--- src/rtl/dmem_pkg.sv ---
// Shared definitions for the data-memory responder: FSM encoding and byte lanes.
// Latency: none (definitions only).
// Backpressure: not applicable.
package dmem_pkg;

  typedef enum logic [1:0] {
    ST_IDLE = 2'd0,
    ST_WAIT = 2'd1,
    ST_RESP = 2'd2
  } state_t;

  localparam int WORD_BYTES = 4;

  localparam logic [1:0] LANE0 = 2'd0;
  localparam logic [1:0] LANE1 = 2'd1;
  localparam logic [1:0] LANE2 = 2'd2;
  localparam logic [1:0] LANE3 = 2'd3;

endpackage

--- src/rtl/dmem_byte_array.sv ---
// Little-endian byte storage: word-wide synchronous write, combinational word read, byte taps 0..3.
// Latency: write visible on read port from the cycle after wr_en.
// Backpressure: none; accepts a write every cycle.
module dmem_byte_array
  import dmem_pkg::*;
#(
  parameter int ADDR_WIDTH = 8
) (
  input  logic                  clk,
  input  logic                  wr_en,
  input  logic [ADDR_WIDTH-3:0] word_idx,
  input  logic [31:0]           wr_data,
  output logic [31:0]           rd_data,
  output logic [7:0]            mem0,
  output logic [7:0]            mem1,
  output logic [7:0]            mem2,
  output logic [7:0]            mem3
);

  // Contents are deliberately not reset: a core reset must not disturb memory.
  logic [7:0] bytes_q [2**ADDR_WIDTH];

  always_ff @(posedge clk) begin
    if (wr_en) begin
      for (int i = 0; i < WORD_BYTES; i++) begin
        bytes_q[{word_idx, 2'(i)}] <= wr_data[8*i +: 8];
      end
    end
  end

  assign rd_data = {bytes_q[{word_idx, LANE3}], bytes_q[{word_idx, LANE2}],
                    bytes_q[{word_idx, LANE1}], bytes_q[{word_idx, LANE0}]};

  assign mem0 = bytes_q[0];
  assign mem1 = bytes_q[1];
  assign mem2 = bytes_q[2];
  assign mem3 = bytes_q[3];

endmodule

--- src/rtl/dmem_responder.sv ---
// Memory-stage load/store responder; optional MEM_ALIGN_CHECK_EN rejects misaligned requests.
// Latency: resp_valid WAIT_STATES+1 cycles after acceptance; one request per WAIT_STATES+2 cycles.
// Backpressure: req_ready low outside IDLE; stall_m held to the hazard unit until the response.
module dmem_responder
  import dmem_pkg::*;
#(
  parameter int ADDR_WIDTH  = 8,
  parameter int WAIT_STATES = 2
) (
  input  logic        clk,
  input  logic        reset,
  input  logic        req_valid,
  input  logic        req_write,
  input  logic [31:0] req_addr,
  input  logic [31:0] req_wdata,
  output logic        req_ready,
  output logic        resp_valid,
  output logic [31:0] resp_rdata,
  output logic        resp_err,
  output logic        stall_m,
  output logic [7:0]  mem0,
  output logic [7:0]  mem1,
  output logic [7:0]  mem2,
  output logic [7:0]  mem3
);

  localparam logic [3:0] CNT_INIT = (WAIT_STATES == 0) ? 4'd0 : 4'(WAIT_STATES - 1);

  state_t                state_q, state_d;
  logic [3:0]            cnt_q, cnt_d;
  logic                  write_q, err_q;
  logic [31:0]           wdata_q, rdata_q;
  logic [ADDR_WIDTH-3:0] idx_q;

  logic                  in_idle, accept, commit, in_err;
  logic                  cur_write, cur_err;
  logic [31:0]           cur_wdata, rd_data;
  logic [ADDR_WIDTH-3:0] cur_idx;
  logic                  unused_addr_bits;

`ifdef MEM_ALIGN_CHECK_EN
  assign in_err = |req_addr[1:0];
`else
  assign in_err = 1'b0;
`endif

  // Bits above the decoded range wrap; low bits only matter to the alignment check.
  assign unused_addr_bits = ^{req_addr[31:ADDR_WIDTH], req_addr[1:0]};

  assign in_idle = (state_q == ST_IDLE);
  assign accept  = in_idle & req_valid;

  always_comb begin
    state_d = state_q;
    cnt_d   = cnt_q;
    case (state_q)
      ST_IDLE: begin
        if (req_valid) begin
          if (WAIT_STATES == 0) begin
            state_d = ST_RESP;
          end else begin
            state_d = ST_WAIT;
            cnt_d   = CNT_INIT;
          end
        end
      end
      ST_WAIT: begin
        if (cnt_q == 4'd0) state_d = ST_RESP;
        else               cnt_d   = cnt_q - 4'd1;
      end
      ST_RESP: state_d = ST_IDLE;
      default: state_d = ST_IDLE;
    endcase
  end

  // With zero wait states the commit edge is also the acceptance edge, so use the live request.
  assign cur_idx   = in_idle ? req_addr[ADDR_WIDTH-1:2] : idx_q;
  assign cur_write = in_idle ? req_write : write_q;
  assign cur_wdata = in_idle ? req_wdata : wdata_q;
  assign cur_err   = in_idle ? in_err    : err_q;
  assign commit    = (state_d == ST_RESP);

  always_ff @(posedge clk or negedge reset) begin
    if (!reset) begin
      state_q <= ST_IDLE;
      cnt_q   <= 4'd0;
      write_q <= 1'b0;
      err_q   <= 1'b0;
      wdata_q <= 32'd0;
      idx_q   <= '0;
      rdata_q <= 32'd0;
    end else begin
      state_q <= state_d;
      cnt_q   <= cnt_d;
      if (accept) begin
        write_q <= req_write;
        err_q   <= in_err;
        wdata_q <= req_wdata;
        idx_q   <= req_addr[ADDR_WIDTH-1:2];
      end
      if (commit) rdata_q <= (cur_write | cur_err) ? 32'd0 : rd_data;
    end
  end

  dmem_byte_array #(
    .ADDR_WIDTH(ADDR_WIDTH)
  ) u_array (
    .clk      (clk),
    .wr_en    (commit & cur_write & ~cur_err & reset),
    .word_idx (cur_idx),
    .wr_data  (cur_wdata),
    .rd_data  (rd_data),
    .mem0     (mem0),
    .mem1     (mem1),
    .mem2     (mem2),
    .mem3     (mem3)
  );

  assign req_ready  = in_idle;
  assign resp_valid = (state_q == ST_RESP);
  assign resp_err   = resp_valid & err_q;
  assign resp_rdata = rdata_q;
  assign stall_m    = req_valid & ~resp_valid;

endmodule

--- config.mk ---
export PLATFORM = asap7
export DESIGN_NAME = dmem_responder
export DESIGN_NICKNAME = d
export VERILOG_FILES = /design/src/rtl/dmem_pkg.sv /design/src/rtl/dmem_byte_array.sv /design/src/rtl/dmem_responder.sv
export SDC_FILE = /design/constraint.sdc
export NUM_CORES = 2
export LEC_CHECK = 0
export BUFFER_PORTS_ARGS = -buffer_cell BUFx4_ASAP7_75t_R
export CAP_MARGIN = 10
export CORE_MARGIN = 2.5
export CORE_UTILIZATION = 45
export CORNER = TC
export CTS_BUF_LIST = BUFx16f_ASAP7_75t_R
export DETAILED_ROUTE_END_ITERATION = 10
export GPL_TIMING_DRIVEN = 0
export PLACE_DENSITY = 0.67
export SLEW_MARGIN = 30
export SYNTH_ARGS = -nofsm -noshare
export SYNTH_HDL_FRONTEND = slang
export SYNTH_HIERARCHICAL = 1
export SYNTH_MINIMUM_KEEP_SIZE = 0
export SYNTH_SLANG_ARGS = --single-unit
export TNS_END_PERCENT = 10
--- constraint.sdc ---
# times in ps, capacitances in fF
create_clock -name clk -period 560 [get_ports clk]
set_clock_uncertainty 10 [all_clocks]
set_input_delay 56 -clock clk [delete_from_list [all_inputs] [get_ports clk]]
set_output_delay 56 -clock clk [all_outputs]
set_load 0.5 [all_outputs]
# Yosys cells after proc, flatten, opt, wreduce, memory -nomap -nowiden

Memory sizes are Yosys's and may differ from the RTL's.
Index checks and enable logic that the tools add are counted.

Mux-type cells: 12
Reductions and logical operators: 4
Equal/unequal tests: 5
Add/subtract/negate cells: 1
Bitwise gates (word level): 5

Operators with widths:

| cell                                                                | number |
|---|---|
| 32-bit two-way mux                                                  | 2 |
| 4-bit two-way mux                                                   | 2 |
| 4-bit one-hot mux with 2 select lines                               | 1 |
| 6-bit two-way mux                                                   | 1 |
| 1-bit AND                                                           | 4 |
| 2-bit == test (second input constant)                               | 2 |
| 4-bit zero test                                                     | 1 |
| 2-bit two-way mux                                                   | 2 |
| 2-bit inequality test (second input constant)                       | 2 |
| 2-bit one-hot mux with 2 select lines                               | 1 |
| 4-bit by 1-bit subtractor with 4-bit output (second input constant) | 1 |
| 1-bit two-way mux                                                   | 3 |
| 3-bit AND reduction                                                 | 1 |
| 2-bit by 1-bit == test with 1-bit output (second input constant)    | 1 |
| 2-bit zero test                                                     | 1 |
| 2-bit nonzero test                                                  | 1 |
| 1-bit NOT                                                           | 1 |

Memories kept: 1
Word-level logic and storage cells: 34
Bits in writable memories: 2048
Bits in registers: 77

Memories:

| memory          | words | width | rd ports | clocked after memory_dff | write ports | line                  | RTL |
|---|---|---|---|---|---|---|---|
| u_array.bytes_q | 256   | 8     | 8        | 0                        | 4           | dmem_byte_array.sv:21 | `logic [7:0] bytes_q [2**ADDR_WIDTH];` |

# Longest topological paths before layout

Depth in word-level cells: 8
Mapped depth: 17
Depth with buffers taken out: 11

# Cells and area by module

The synthesis kept the hierarchy.

Modules (own cells, without submodules):

| module          | cells each | times used | area each (µm²) |
|---|---|---|---|
| dmem_byte_array | 9327       | 1          | 1292.036 |
| dmem_responder  | 400        | 1          | 57.926 |

# Worst setup path before layout

No wires, ideal clock.

Path kind: register to register
Start point: register state_q[1]
End point: register rdata_q[2] (netlist: resp_rdata[2])
Required time: 531.0 ps
Setup slack: 65.4 ps
Stages on the path, launching flop included: 16
Data arrival time: 465.6 ps
Path through: DFFASRHQNx1 -> BUFx6f -> AND2x2 -> BUFx2 -> AO21x1 -> BUFx6f -> OR2x2 -> BUFx3 -> BUFx4f -> BUFx2 -> OA22x2 -> OA21x2 -> OA222x2 -> NAND3x1 -> AND5x1 -> AO21x1

Longest elaborated chain between the ends: 4
Elaborated cells on any way between the ends: 10
Those cells by class: 2 x eq/ne; 6 x mux; 1 x reduce/logical; 1 x memory

RTL lines:

| element                  | line                  | RTL |
|---|---|---|
| start: declaration       | dmem_responder.sv:29  | `state_t state_q, state_d;` |
| start signal: assignment | dmem_responder.sv:93  | `state_q <= state_d;` |
| 2-bit zero test          | dmem_responder.sv:50  | `assign in_idle = (state_q == ST_IDLE);` |
| 6-bit two-way mux        | dmem_responder.sv:77  | `assign cur_idx = in_idle ? req_addr[ADDR_WIDTH-1:2] : idx_q;` |
| named net cur_idx[0]     | dmem_responder.sv:38  | `logic [ADDR_WIDTH-3:0] cur_idx;` |
| memory read 256 x 8 bit  | n/a                   |  |
| named net rd_data[2]     | dmem_responder.sv:37  | `logic [31:0] cur_wdata, rd_data;` |
| 32-bit two-way mux       | dmem_responder.sv:101 | `if (commit) rdata_q <= (cur_write \| cur_err) ? 32'd0 : rd_data;` |
| end signal: assignment   | dmem_responder.sv:101 |  |
| end: declaration         | dmem_responder.sv:32  | `logic [31:0] wdata_q, rdata_q;` |

The timed path passes the listed nets, and every way through them passes these cells.
A chain may end at the register's enable or synchronous reset.

# Worst setup path in the final report

Start point: register state_q[1]
End point: register rdata_q[19] (netlist: resp_rdata[19])

The elaborated chain is that of the path after synthesis.

==> results.md <==
- Grt M4 use: 15.4%
- Fmax: 1600 MHz
- Hold Crit Class: primary input to async pin
- Core footprint: 0.00298 mm2
- Routability cong.: 0.741
- DR vias/cell: 10.3
- Post-Route WL: 61200 um
- Synthesis-to-finish area growth: 9.24%
- Die X: 59.8 um
- DR pass1 iterations: 8
- Die area: 0.00357 mm2
- Share of cells above drive strength 1: 23.7%
- GR M2 Demand/Resource: 37.1%
- DRC Markers: 0
- Top FF cell, synth: DFFHQNx1
- Wire per inst: 5.57 um
- GR Util M3: 35.2%
- Commonest cells after routing, fill and taps aside: AO21x1, NOR2x1, DFFHQNx1
- Final design utilization: 49.4%
- Starting Density: 45.2%
- Iter 0 DRT Violations: 3378
- Crit path time final: 626 ps
- Element type at the critical path end: flip-flop
- Hold Vio Cnt, Final: 0
- Clk Latency, worst-skew pair: 112 ps
- Kind of critical path: flip-flop to flip-flop
- DP HPWL: 42600 um
- Worst rel slew slack: 40.9%
- Pleak: 1.39 uW
- First-pass GRT wire length: 76700 um
- Worst Path Arrival: 714 ps
- Final setup fails: 367
- Setup crit start kind: flip-flop
- Global-route usage over all layers: 19.5%
- VDD IR-drop max: 8.22 mV
- IO Pins: 136
- Vias in the first global route: 88500
- Sequential fraction of the synthesis area: 46.4%
- DR vias: 113000
- Status: finished, violations left
- Max_cap viols: 0
- Final Slew Violations: 0
- CTS buffer count: 110
- Average size of a mapped cell: 0.139 um2
- GR peak layer: M2
- CTS sink count: 2125
- Final nets: 10300
- GR Overflow Total: 0
- Fin crit share: 112%
- Clk slew on worst S/H paths: 20 ps
- RSZ-0062 raised after global routing: yes
- Synth Cell Area: 0.00135 mm2
- Longest Clk Path Bufs: 3
- Async S/R FF share, synth: 3.62%
- DRT antenna net count: 0
- #FFs+latches synth: 2125
- Violated checks: setup timing
- Commonest non-fill, non-tap cell in the layout: AO21x1
- Number of port buffers: 108
- Ant diodes: 0
- Root buffer cell: BUFx16f
- CTS tree: built
- Die H: 59.8 um
- Yosys Warn Count: 33
- Worst Hold Margin: 14.8 ps
- Final WS setup: -66.4 ps
- Worst EP required: 648 ps
- Htree depth: 3
- Dpl cell area: 0.00138 mm2
- Post-route cell area: 0.00147 mm2
- Cells after Synth: 9727
- Pwr dens: 16100 mW/mm2
- Largest net degree at the start of global routing: 78
- Post-synth cell types: 48
- Worst Tran Pin Value: 189 ps
- CP max FO: 10
- Num rows: 202
path summary, 6_finish.rpt:
check                                      from                          to  slack, ps  depth (start not counted)
hold reg to reg            cnt_q[3]$_DFFE_PN0P_        cnt_q[3]$_DFFE_PN0P_         57                          1
hold / removal                            reset        idx_q[2]$_DFFE_PN0P_         15                          5
max in group asynchronous                 reset   resp_rdata[5]$_DFFE_PN0P_        450                          5
min in group clk                      req_valid        state_q[0]$_DFF_PN0_         24                          5
setup reg to reg           state_q[1]$_DFF_PN0_  resp_rdata[19]$_DFFE_PN0P_        -66                         16
setup / recovery           state_q[1]$_DFF_PN0_  resp_rdata[19]$_DFFE_PN0P_        -66                         16
metal layers:
layer	part of all wire, %	wire (um)	vias up
M1	-	-	34500
M2	27	16300	61500
M3	42	25800	14400
M4	23	14000	2507
M5	7.7	4690	282
M6	0.67	407	8
M7	0.059	36	-
layout make-up:
class	instances	area [um2]
fillers	14100	1510
multi-input cells	6292	632
flip-flops and latches	2125	626
plain buffers	1045	99.5
clock buffers	134	43.0
repair buffers	362	33.6
well taps	608	17.7
inverters	262	11.6
clock inverters	72	6.97
tie cells	78	3.41
through the flow:
step | cells | worst slack (ps) | total power (uW) | setup TNS [ps]
floorplan | 9803 | 65.4 | 14500 | 0
global placement | 10500 | -152 | 18800 | -26886
detailed placement | 10500 | -157 | 18800 | -30436
CTS | 11000 | -28.9 | 22800 | -552
global route | 11000 | -40.9 | 23600 | -997
finish | 11000 | -66.4 | 23800 | -2998
cells in the mapped netlist, types with 17 or more instances:
cell,number,share of area (%)
AND3x1,79,0.51
AO21x1,2201,14
BUFx6f,20,0.22
AO21x2,28,0.21
BUFx4f,29,0.25
OR2x2,17,0.11
AND4x1,73,0.55
OA22x2,386,4.2
AO22x1,40,0.39
DFFHQNx1,2048,44
DFFASRHQNx1,77,2.2
OA222x2,38,0.49
AOI21x1,30,0.26
INVx1,259,0.84
BUFx3,191,1.2
OR3x1,175,1.1
OR4x1,76,0.57
OA211x2,69,0.60
AND2x2,125,0.81
BUFx2,806,4.4
NAND2x1,119,0.77
AO31x2,67,1.2
OAI22x1,382,4.1
NOR2x1,2128,14
AND5x1,34,0.29
AO221x1,139,1.5
kinds of logic (layout without fill, tap and decap cells):
logic type             after synthesis  count (layout)  share of synthesized area (%)
AND/OR/NAND/NOR                   2848            2849                           18.8
AO/OA/AOI/OAI                     3443            3443                           27.9
other                                2              78                        0.00648
flip-flops                        2125            2125                           46.4
buffers and inverters             1309            1875                           6.93
where the power goes:
part | switching, uW | total [uW] | internal [uW]
registers | 657 | 6630 | 5970
logic | 8460 | 13700 | 5280
clock network | 1710 | 3400 | 1690
total | 10800 | 23800 | 12900
registers in the layout, indices dropped and copies added (netlist names):
register,flops
idx_q,6
u_array/bytes_q,2048
cnt_q,4
wdata_q,32
resp_rdata,32
write_q,1
state_q,2
repair_timing:
| action | 4_1_cts | 5_1_grt |
|---|---|---|
| setup buffers | 54 | 23 |
| endpoints found under the hold margin | 118 | 0 |
| pin swaps | 67 | 54 |
| gates cloned | 12 | 4 |
| hold buffers | 162 | 0 |
| setup endpoints to repair | 1283 | 299 |
worst max-delay path, cell delays in order, from the launching register on:
cell and delay, ps:
DFFASRHQNx1 63, BUFx6f 25, AND2x4 24, BUFx6f 22, NOR2x1 10, AO21x1 21, BUFx6f 23, BUFx12f 28
NOR2x2 13, NAND2x2 30, BUFx3 57, OA22x2 37, AND4x2 49, OAI22x1 28, OR5x1 64, AND5x1 32
AO21x2 26
(Power assumes the default switching activity.)
